$ cat src/rtl/mips_ctrl_pkg.sv
// Shared types and encodings for the multi-cycle MIPS control FSM.
package mips_ctrl_pkg;

  typedef enum logic [3:0] {
    FETCH, DECODE, MEMADR, MEMRD, MEMWB, MEMWR, EXEC,
    ALUWB, BRANCH, ADDIEX, ADDIWB, JUMP, TRAP
  } state_t;

  localparam logic [5:0] OP_RTYPE = 6'b000000;
  localparam logic [5:0] OP_LW    = 6'b100011;
  localparam logic [5:0] OP_SW    = 6'b101011;
  localparam logic [5:0] OP_BEQ   = 6'b000100;
  localparam logic [5:0] OP_ADDI  = 6'b001000;
  localparam logic [5:0] OP_J     = 6'b000010;

  localparam logic [1:0] ALU_ADD   = 2'd0;
  localparam logic [1:0] ALU_SUB   = 2'd1;
  localparam logic [1:0] ALU_FUNCT = 2'd2;

  localparam logic [1:0] PC_ALU    = 2'd0;
  localparam logic [1:0] PC_ALUOUT = 2'd1;
  localparam logic [1:0] PC_JUMP   = 2'd2;

  localparam logic [1:0] SRCB_B      = 2'd0;
  localparam logic [1:0] SRCB_FOUR   = 2'd1;
  localparam logic [1:0] SRCB_IMM    = 2'd2;
  localparam logic [1:0] SRCB_IMM_SH = 2'd3;

  localparam logic [1:0] TRAP_NONE    = 2'd0;
  localparam logic [1:0] TRAP_ILLEGAL = 2'd1;
  localparam logic [1:0] TRAP_TIMEOUT = 2'd2;

  // Full set of datapath strobes and selects produced each cycle
  typedef struct packed {
    logic       iord;
    logic       mem_read;
    logic       mem_write;
    logic       ir_write;
    logic       mdr_write;
    logic       pc_write;
    logic       pc_write_cond;
    logic [1:0] pc_src;
    logic       alu_src_a;
    logic [1:0] alu_src_b;
    logic [1:0] alu_op;
    logic       reg_dst;
    logic       mem_to_reg;
    logic       reg_write;
    logic       halted;
  } ctrl_t;

  // States that sit waiting on the memory handshake
  function automatic logic is_mem_wait(state_t s);
    return (s == FETCH) || (s == MEMRD) || (s == MEMWR);
  endfunction

endpackage

$ cat src/rtl/mips_ctrl_outdec.sv
// Moore output decode; only the load enables that capture memory data
// look at mem_ready so nothing is latched before the access completes.
module mips_ctrl_outdec
  import mips_ctrl_pkg::*;
(
  input  state_t state,
  input  logic   mem_ready,
  output ctrl_t  ctrl
);

  // Per-state strobe and select decode, everything else defaults to 0
  always_comb begin
    ctrl = '0;
    unique case (state)
      FETCH: begin
        ctrl.mem_read  = 1'b1;
        ctrl.alu_src_b = SRCB_FOUR;
        ctrl.alu_op    = ALU_ADD;
        ctrl.pc_src    = PC_ALU;
        ctrl.ir_write  = mem_ready;
        ctrl.pc_write  = mem_ready;
      end
      DECODE: begin
        // Precompute branch target into ALUOut
        ctrl.alu_src_b = SRCB_IMM_SH;
        ctrl.alu_op    = ALU_ADD;
      end
      MEMADR: begin
        ctrl.alu_src_a = 1'b1;
        ctrl.alu_src_b = SRCB_IMM;
        ctrl.alu_op    = ALU_ADD;
      end
      MEMRD: begin
        ctrl.iord      = 1'b1;
        ctrl.mem_read  = 1'b1;
        ctrl.mdr_write = mem_ready;
      end
      MEMWB: begin
        ctrl.mem_to_reg = 1'b1;
        ctrl.reg_write  = 1'b1;
      end
      MEMWR: begin
        ctrl.iord      = 1'b1;
        ctrl.mem_write = 1'b1;
      end
      EXEC: begin
        ctrl.alu_src_a = 1'b1;
        ctrl.alu_src_b = SRCB_B;
        ctrl.alu_op    = ALU_FUNCT;
      end
      ALUWB: begin
        ctrl.reg_dst   = 1'b1;
        ctrl.reg_write = 1'b1;
      end
      BRANCH: begin
        ctrl.alu_src_a     = 1'b1;
        ctrl.alu_src_b     = SRCB_B;
        ctrl.alu_op        = ALU_SUB;
        ctrl.pc_src        = PC_ALUOUT;
        ctrl.pc_write_cond = 1'b1;
      end
      ADDIEX: begin
        ctrl.alu_src_a = 1'b1;
        ctrl.alu_src_b = SRCB_IMM;
        ctrl.alu_op    = ALU_ADD;
      end
      ADDIWB: begin
        ctrl.reg_write = 1'b1;
      end
      JUMP: begin
        ctrl.pc_src   = PC_JUMP;
        ctrl.pc_write = 1'b1;
      end
      TRAP: begin
        ctrl.halted = 1'b1;
      end
      default: ctrl = '0;
    endcase
  end

endmodule

$ cat src/rtl/multicycle_mips_control.sv
// Main control FSM for the multi-cycle MIPS datapath: sequencing,
// memory-wait timeout, trap capture and retired-instruction count.
module multicycle_mips_control
  import mips_ctrl_pkg::*;
#(
  parameter int CNT_W   = 32,
  parameter int TIMEOUT = 16
) (
  input  logic             clk,
  input  logic             reset,
  input  logic [5:0]       opcode,
  input  logic             zero,
  input  logic             mem_ready,
  output logic             iord,
  output logic             mem_read,
  output logic             mem_write,
  output logic             ir_write,
  output logic             mdr_write,
  output logic             pc_write,
  output logic             pc_write_cond,
  output logic [1:0]       pc_src,
  output logic             alu_src_a,
  output logic [1:0]       alu_src_b,
  output logic [1:0]       alu_op,
  output logic             reg_dst,
  output logic             mem_to_reg,
  output logic             reg_write,
  output logic             halted,
  output logic [1:0]       trap_cause,
  output logic [CNT_W-1:0] retired
);

  localparam int WAIT_W = (TIMEOUT > 1) ? $clog2(TIMEOUT) : 1;

  state_t            state, state_nxt;
  logic [1:0]        cause_q, cause_nxt;
  logic [WAIT_W-1:0] wait_cnt;
  logic [CNT_W-1:0]  retired_q;
  logic              timeout_hit;
  logic              retire;
  ctrl_t             ctrl;

  // The branch decision is made in the datapath (pc_write_cond & zero)
  logic unused_zero;
  assign unused_zero = zero;

  // A completing access on the final wait cycle beats the timeout
  assign timeout_hit = (TIMEOUT != 0) && !mem_ready && is_mem_wait(state) &&
                       (wait_cnt == WAIT_W'(TIMEOUT - 1));

  assign retire = (state_nxt == FETCH) &&
                  ((state == MEMWB)  || (state == MEMWR)  || (state == ALUWB) ||
                   (state == BRANCH) || (state == ADDIWB) || (state == JUMP));

  // State, trap cause and retired counter; reset overrides any transition
  always_ff @(posedge clk) begin
    if (reset) begin
      state     <= FETCH;
      cause_q   <= TRAP_NONE;
      retired_q <= '0;
    end else begin
      state   <= state_nxt;
      cause_q <= cause_nxt;
      if (retire) retired_q <= retired_q + CNT_W'(1);
    end
  end

  // Memory wait counter: counts stalled cycles, clears on ready or state change
  always_ff @(posedge clk) begin
    if (reset)                   wait_cnt <= '0;
    else if (state_nxt != state) wait_cnt <= '0;
    else if (mem_ready)          wait_cnt <= '0;
    else if (is_mem_wait(state)) wait_cnt <= wait_cnt + WAIT_W'(1);
    else                         wait_cnt <= '0;
  end

  // Next-state and trap-cause selection
  always_comb begin
    state_nxt = state;
    cause_nxt = cause_q;
    if (timeout_hit) begin
      state_nxt = TRAP;
      cause_nxt = TRAP_TIMEOUT;
    end else begin
      unique case (state)
        FETCH:  if (mem_ready) state_nxt = DECODE;
        DECODE: begin
          unique case (opcode)
            OP_LW, OP_SW: state_nxt = MEMADR;
            OP_RTYPE:     state_nxt = EXEC;
            OP_BEQ:       state_nxt = BRANCH;
            OP_ADDI:      state_nxt = ADDIEX;
            OP_J:         state_nxt = JUMP;
            default: begin
              state_nxt = TRAP;
              cause_nxt = TRAP_ILLEGAL;
            end
          endcase
        end
        MEMADR: state_nxt = (opcode == OP_SW) ? MEMWR : MEMRD;
        MEMRD:  if (mem_ready) state_nxt = MEMWB;
        MEMWB:  state_nxt = FETCH;
        MEMWR:  if (mem_ready) state_nxt = FETCH;
        EXEC:   state_nxt = ALUWB;
        ALUWB:  state_nxt = FETCH;
        BRANCH: state_nxt = FETCH;
        ADDIEX: state_nxt = ADDIWB;
        ADDIWB: state_nxt = FETCH;
        JUMP:   state_nxt = FETCH;
        TRAP:   state_nxt = TRAP;
        default: state_nxt = FETCH;
      endcase
    end
  end

  mips_ctrl_outdec u_outdec (
    .state     (state),
    .mem_ready (mem_ready),
    .ctrl      (ctrl)
  );

  // Strobes are suppressed while reset is high so an abandoned access never writes
  always_comb begin
    iord          = ctrl.iord;
    mem_read      = ctrl.mem_read      & ~reset;
    mem_write     = ctrl.mem_write     & ~reset;
    ir_write      = ctrl.ir_write      & ~reset;
    mdr_write     = ctrl.mdr_write     & ~reset;
    pc_write      = ctrl.pc_write      & ~reset;
    pc_write_cond = ctrl.pc_write_cond & ~reset;
    reg_write     = ctrl.reg_write     & ~reset;
    pc_src        = ctrl.pc_src;
    alu_src_a     = ctrl.alu_src_a;
    alu_src_b     = ctrl.alu_src_b;
    alu_op        = ctrl.alu_op;
    reg_dst       = ctrl.reg_dst;
    mem_to_reg    = ctrl.mem_to_reg;
    halted        = ctrl.halted;
  end

  assign trap_cause = cause_q;
  assign retired    = retired_q;

endmodule

$ cat config.mk
export PLATFORM = ihp-sg13g2
export DESIGN_NAME = multicycle_mips_control
export DESIGN_NICKNAME = d
export VERILOG_FILES = /design/src/rtl/mips_ctrl_pkg.sv /design/src/rtl/mips_ctrl_outdec.sv /design/src/rtl/multicycle_mips_control.sv
export SDC_FILE = /design/constraint.sdc
export NUM_CORES = 1
export LEC_CHECK = 0
export BUFFER_PORTS_ARGS = -buffer_cell sg13g2_buf_2
export CELL_PAD_IN_SITES_DETAIL_PLACEMENT = 0
export CELL_PAD_IN_SITES_GLOBAL_PLACEMENT = 1
export CORE_MARGIN = 17
export CORE_UTILIZATION = 47
export DETAILED_ROUTE_END_ITERATION = 16
export GPL_TIMING_DRIVEN = 0
export PLACE_DENSITY_LB_ADDON = 0.1
export SYNTH_ARGS = -nofsm -noshare
export SYNTH_HDL_FRONTEND = slang
export SYNTH_SLANG_ARGS = --single-unit
$ cat constraint.sdc
create_clock -name clk -period 3.3 [get_ports clk]
set_input_delay 0.495 -clock clk [delete_from_list [all_inputs] [get_ports clk]]
set_output_delay 0.495 -clock clk [all_outputs]
set_load 0.005 [all_outputs]
==> flow_metrics.env, run 1 <==
export IMPL_outcome="finished, final reports clean"
export IMPL_cts_sinks=42
export IMPL_cts_setup_buffers=0
export IMPL_finalMaxSlewViolations=0
export IMPL_postSynthAreaPerCell_um2=15.5
export IMPL_ys_seq_area_share_pct=42.2
export IMPL_synth_top_area_share_pct=42.2
export IMPL_fin_nets=450
export IMPL_num_vias=2469
export IMPL_dp_hpwl_um=7810
export IMPL_min_path_type="register to register"
export IMPL_h_tree_depth=3
export IMPL_finalCriticalPeriod_ps=2040
export IMPL_worst_setup_path_start_kind="register"
export IMPL_grt_pass1_wl_um=15700
export IMPL_drtAntennaViolNets=0
export IMPL_cts_resized_gates=0
export IMPL_clock_path_buffers=2
export IMPL_initialDrtViolationCount=107
export IMPL_wirelength_um=9910
export IMPL_final_fill_count=567
export IMPL_ys_warn_count=1
export IMPL_ir_drop_mv=2.17
export IMPL_cp_arrival_ps=2150
export IMPL_grt_pass1_vias=2570
export IMPL_grt_start_max_net_pins=9
export IMPL_diodes=0
export IMPL_vias_per_cell=5.56
export IMPL_period_share_pct=61.7
export IMPL_design_core_area_mm2=0.00995
export IMPL_cp_max_fo=8
export IMPL_clock_skew_ps=8.03
export IMPL_rsz0062_at_grt="false"
export IMPL_drive_gt1_share_pct=21.4
export IMPL_worst_setup_path_end_kind="register"
export IMPL_die_height_um=136
export IMPL_crit_required_ps=3410
export IMPL_start_util_pct=49.0
export IMPL_numCtsBuffers=9
export IMPL_max_freq_ghz=0.491
export IMPL_route_detailed_wl_per_inst_um=22.3
export IMPL_fin_util_pct=60.0
export IMPL_insertion_delay_ps=230
export IMPL_leakage_nw=273
export IMPL_pwr_density_cell_mw_per_mm2=172
export IMPL_critPathTopFamily="simple AND/OR/NAND/NOR gates"
export IMPL_ys_flop_type="dfrbpq_1"
export IMPL_final_common_cell="buf_2"
export IMPL_finalSetupViolations=0
export IMPL_crit_slowest_cell="nand4_1"
export IMPL_area_growth_syn_to_layout_pct=22.5
export IMPL_synth_top_area_cell="dfrbpq_1"
export IMPL_tap_cell_count=0
export IMPL_grt_remaining_overflow=0
export IMPL_portBuffers=59
export IMPL_die_x_um=136
export IMPL_ios=62
export IMPL_layout_common_cells="buf_2, dfrbpq_1, tiehi, nor2_1, o21ai_1"
export IMPL_gp_congestion=0.481
export IMPL_tns_ps=0
export IMPL_finalHoldViolCount=0
export IMPL_hold_ws_ps=295
export IMPL_crit_path_max_incr_delay_ps=360
export IMPL_cts_hold_buffers=0
export IMPL_total_power_w=0.00103
export IMPL_syn_area_mm2=0.00487
export IMPL_slew_headroom_pct=83.6
export IMPL_setup_worst_path_class="register to register"
export IMPL_synth_cells=315
export IMPL_route_detailed_drc=0
export IMPL_drt_pass1_iter_count=4
export IMPL_synth_seq_cells=42
export IMPL_cts_root_buf="buf_4"
export IMPL_crit_buf_inv=4
export IMPL_ys_types=37
export IMPL_rows=26
export IMPL_worstPathCellList="nand2b_1, buf_8, buf_1, o21ai_1, o21ai_1, nand4_1, buf_4, buf_1, nor3_2, mux2_1"
export IMPL_tightest_slew_ps=411
export IMPL_grt_total_usage_pct=7.52
export IMPL_clkSlewWorstSetupHoldPaths_ps=50
export IMPL_antenna_found_initial=0
export IMPL_yosys_top_cells_area="dfrbpq_1, nor2_1, mux2_1, o21ai_1, a21oi_1"
export IMPL_drv_cap=0
export IMPL_cts_tree="built"
export IMPL_drv_fanout=0
export IMPL_die_area_mm2=0.0184
[cell usage after synthesis, types with 2 or more instances]
cell type,n
a21oi_1,24
a221oi_1,2
a22oi_1,4
and2_1,4
and3_1,7
and4_2,5
buf_1,6
buf_2,3
buf_4,3
buf_8,6
dfrbpq_1,42
inv_1,16
mux2_1,13
nand2_1,20
nand2b_1,5
nand3_1,8
nand3b_1,3
nand4_1,7
nor2_1,36
nor2b_1,18
nor3_1,13
nor3_2,2
nor4_1,6
o21ai_1,25
or2_1,3
or3_1,14
or3_2,2
xnor2_1,8
xor2_1,2
[through the flow]
stage	instances	setup WS [ps]	area, um^2
4_1_cts	444	1260	5970
6_report	444	1260	5970
3_5_place_dp	429	1200	5810
3_3_place_gp	415	1360	5710
2_1_floorplan	356	1710	5170
5_1_grt	444	1090	5970
[power by group]
group	internal (W)	switching (W)	total, W
combinational	0.0000426	0.0000540	0.0000966
sequential	0.000696	0.00000400	0.000700
clock	0.000106	0.000123	0.000229
total	0.000844	0.000181	0.00103
[metal layers]
layer	routed length (um)	global-route usage, %	vias up
Metal5	0	0	-
Metal4	163	0	0
Metal3	4510	12.0	34
Metal2	5240	18.8	1098
Metal1	-	-	1337
[registers in the layout, indices dropped and copies added, names as in the netlist]
signal	cells
trap_cause	2
state	4
retired	32
wait_cnt	4
[final cells by class]
cell class	count	area (um^2)	area share, %
plain buffers	18	256	4.28
clock buffers	9	131	2.19
clock inverters	6	32.7	0.547
inverters	16	87.1	1.46
multi-input cells	238	2470	41.3
flip-flops and latches	42	2060	34.5
tie cells	42	305	5.10
repair buffers	73	637	10.7
[worst register-to-register path: stages, from the launching register on]
cell	delay, ps
dfrbpq_1	250
nand2b_1	120
buf_8	80
buf_1	150
o21ai_1	100
o21ai_1	240
nand4_1	360
buf_4	170
buf_1	150
nor3_2	120
mux2_1	180
[cells by family after synthesis]
group           after synthesis  share of synthesized area [%]
flops                        42                           42.2
simple gates                157                           31.2
buf+inv                      34                           7.04
xor+xnor                     10                           2.98
compound gates               57                           11.2
other cells                   1                          0.149
mux                          14                           5.25
[final timing paths]
kind                                endpoint  slack, ps  cells after the start                        from
setup / recovery    retired[14]$_SDFFE_PP0P_       1260                     10         state[1]$_SDFF_PP0_
hold / removal    trap_cause[0]$_SDFFE_PP0P_        300                      2  trap_cause[0]$_SDFFE_PP0P_
setup reg to reg    retired[14]$_SDFFE_PP0P_       1260                     10         state[1]$_SDFF_PP0_
hold reg to reg   trap_cause[0]$_SDFFE_PP0P_        300                      2  trap_cause[0]$_SDFFE_PP0P_
(Power assumes the default switching activity.)
==> run 2, diff against run 1 <==
--- a/config.mk
+++ b/config.mk
@@ -9,7 +9,7 @@
 export CELL_PAD_IN_SITES_DETAIL_PLACEMENT = 0
 export CELL_PAD_IN_SITES_GLOBAL_PLACEMENT = 1
 export CORE_MARGIN = 17
-export CORE_UTILIZATION = 47
+export CORE_UTILIZATION = 39
 export DETAILED_ROUTE_END_ITERATION = 16
 export GPL_TIMING_DRIVEN = 0
 export PLACE_DENSITY_LB_ADDON = 0.1
==> constraint.sdc (replaced) <==
create_clock -name clk -period 1.8 [get_ports clk]
set_input_delay 0.27 -clock clk [delete_from_list [all_inputs] [get_ports clk]]
set_output_delay 0.27 -clock clk [all_outputs]
set_load 0.005 [all_outputs]
==> run 2 against run 1 <==
First-iteration DRC count increased by 20%. Sequential share of layout area decreased by 1.0 points. Worst setup slack got worse by 1200 ps. Clock skew about the same. Non-clock buffer count increased by 15. Total power increased by 86%. Final cell count increased by 3.4%. Sequential cell count unchanged. Largest power group unchanged. Sequential power increased by 83%. Wire length increased by 5.2%. Via count increased by 2.7%.
==> flow_metrics.env, run 2 (synthesized netlist as in run 1, its figures left out) <==
export IMPL_finalSetupViolations=0
export IMPL_tap_cell_count=0
export IMPL_gp_congestion=0.473
export IMPL_outcome="finished, final reports clean"
export IMPL_clock_skew_ps=7.96
export IMPL_final_fill_count=778
export IMPL_critPathTopFamily="buffers and inverters"
export IMPL_ios=62
export IMPL_fin_ws_ps=105
export IMPL_drv_cap=0
export IMPL_rows=29
export IMPL_drive_gt1_share_pct=24.6
export IMPL_drv_fanout=0
export IMPL_finalCriticalPeriod_ps=1690
export IMPL_setup_worst_path_class="register to register"
export IMPL_tightest_slew_ps=393
export IMPL_cts_sinks=42
export IMPL_route_detailed_wl_per_inst_um=22.7
export IMPL_grt_pass1_wl_um=16600
export IMPL_insertion_delay_ps=230
export IMPL_die_x_um=146
export IMPL_finalHoldViolCount=0
export IMPL_cp_arrival_ps=1790
export IMPL_final_common_cell="buf_2"
export IMPL_fin_util_pct=50.4
export IMPL_placed_cell_area_mm2=0.00581
export IMPL_cp_max_fo=8
export IMPL_cts_root_buf="buf_4"
export IMPL_min_path_type="primary input to register"
export IMPL_route_detailed_drc=0
export IMPL_crit_start="state[1]$_SDFF_PP0_"
export IMPL_total_power_w=0.00190
export IMPL_grt_remaining_overflow=0
export IMPL_crit_path_max_incr_delay_ps=210
export IMPL_largest_register_ff_count=32
export IMPL_clock_path_buffers=2
export IMPL_r2r_start="state[1]$_SDFF_PP0_"
export IMPL_finalMaxSlewViolations=0
export IMPL_cts_tree="built"
export IMPL_initialDrtViolationCount=128
export IMPL_diodes=0
export IMPL_worst_setup_path_start_kind="register"
export IMPL_grt_pass1_vias=2640
export IMPL_period_share_pct=94.2
export IMPL_worstPathCellList="nand2b_1, buf_8, buf_2, o21ai_1, o21ai_1, nand3_1, buf_2, buf_2, buf_2, buf_2, or3_1, a21oi_1"
export IMPL_antenna_found_initial=0
export IMPL_crit_required_ps=1900
export IMPL_numCtsBuffers=9
export IMPL_pwr_density_cell_mw_per_mm2=309
export IMPL_vias_per_cell=5.53
export IMPL_worst_setup_path_end_kind="register"
export IMPL_ir_drop_mv=4.70
export IMPL_max_freq_ghz=0.590
export IMPL_start_util_pct=39.9
export IMPL_dp_hpwl_um=8020
export IMPL_layout_common_cells="buf_2, tiehi, dfrbpq_1, nor2_1, o21ai_1"
export IMPL_hp_start="reset"
export IMPL_area_growth_syn_to_layout_pct=26.4
export IMPL_design_core_area_mm2=0.0122
export IMPL_clkSlewWorstSetupHoldPaths_ps=50
export IMPL_grt_total_usage_pct=6.83
export IMPL_finalInstanceArea_mm2=0.00616
export IMPL_drtAntennaViolNets=0
export IMPL_wirelength_um=10400
export IMPL_grt_start_max_net_pins=9
export IMPL_portBuffers=59
export IMPL_die_height_um=146
export IMPL_h_tree_depth=3
export IMPL_crit_slowest_cell="dfrbpq_2"
export IMPL_crit_buf_inv=6
export IMPL_slew_headroom_pct=84.3
export IMPL_leakage_nw=394
export IMPL_fin_nets=465
export IMPL_drt_pass1_iter_count=4
export IMPL_cpMostUsedCell="buf_2"
export IMPL_place_ws_ps=-229
export IMPL_die_area_mm2=0.0213
export IMPL_num_vias=2536
[run 2: cell types whose count changed in the layout (fill, tap and decap cells not counted), sizes merged]
| cell | change |
|---|---|
| buf | +15 |
[run 2: timing repair]
item,CTS,global route
gates resized for setup,8,12
setup buffers,4,11
pin swaps,3,6
gates cloned,0,0
endpoints found under the setup margin,19,22
hold buffers,0,0
[run 2: final cells by class]
class | count | area, um^2 | share of cell area (%)
Clock inverter | 6 | 32.7 | 0.530
Sequential cell | 42 | 2060 | 33.4
Clock buffer | 9 | 131 | 2.12
Inverter | 16 | 88.9 | 1.44
Multi-Input combinational cell | 238 | 2500 | 40.6
Tie cell | 42 | 305 | 4.95
Timing Repair Buffer | 88 | 784 | 12.7
Buffer | 18 | 256 | 4.15
[run 2: worst paths after layout]
check	to	slack, ps	depth (start not counted)
setup / recovery	retired[24]$_SDFFE_PP0P_	110	12
hold / removal	retired[27]$_SDFFE_PP0P_	240	3
setup reg to reg	retired[24]$_SDFFE_PP0P_	110	12
hold reg to reg	wait_cnt[0]$_SDFF_PP0_	290	1
[run 2: through the flow]
stage | hold WS, ps | setup TNS, ps | instances
3_5_place_dp | 285 | -2180 | 429
4_1_cts | 237 | 0 | 448
3_3_place_gp | 284 | 0 | 415
6_report | 243 | 0 | 459
5_1_grt | 230 | -45.5 | 459
2_1_floorplan | 266 | 0 | 356
[run 2: power breakdown]
part / switching [W] / total, W / internal (W)
logic: 0.000105 / 0.000191 / 0.0000858
clock network: 0.000236 / 0.000431 / 0.000194
registers: 0.00000730 / 0.00128 / 0.00128
[run 2: layer usage]
layer | GRT usage (%) | vias to the layer above | routed length, um
Metal1 | - | 1369 | -
Metal2 | 16.1 | 1127 | 5400
Metal3 | 11.7 | 40 | 4810
Metal4 | 0 | 0 | 219
Metal5 | 0 | - | 0
[run 2: worst reg2reg max path, stage by stage, from the launching register on]
cell and delay, ps:
dfrbpq_2 210, nand2b_1 90, buf_8 80, buf_2 120, o21ai_1 90, o21ai_1 150, nand3_1 130, buf_2 120
buf_2 120, buf_2 110, buf_2 120, or3_1 160, a21oi_1 70
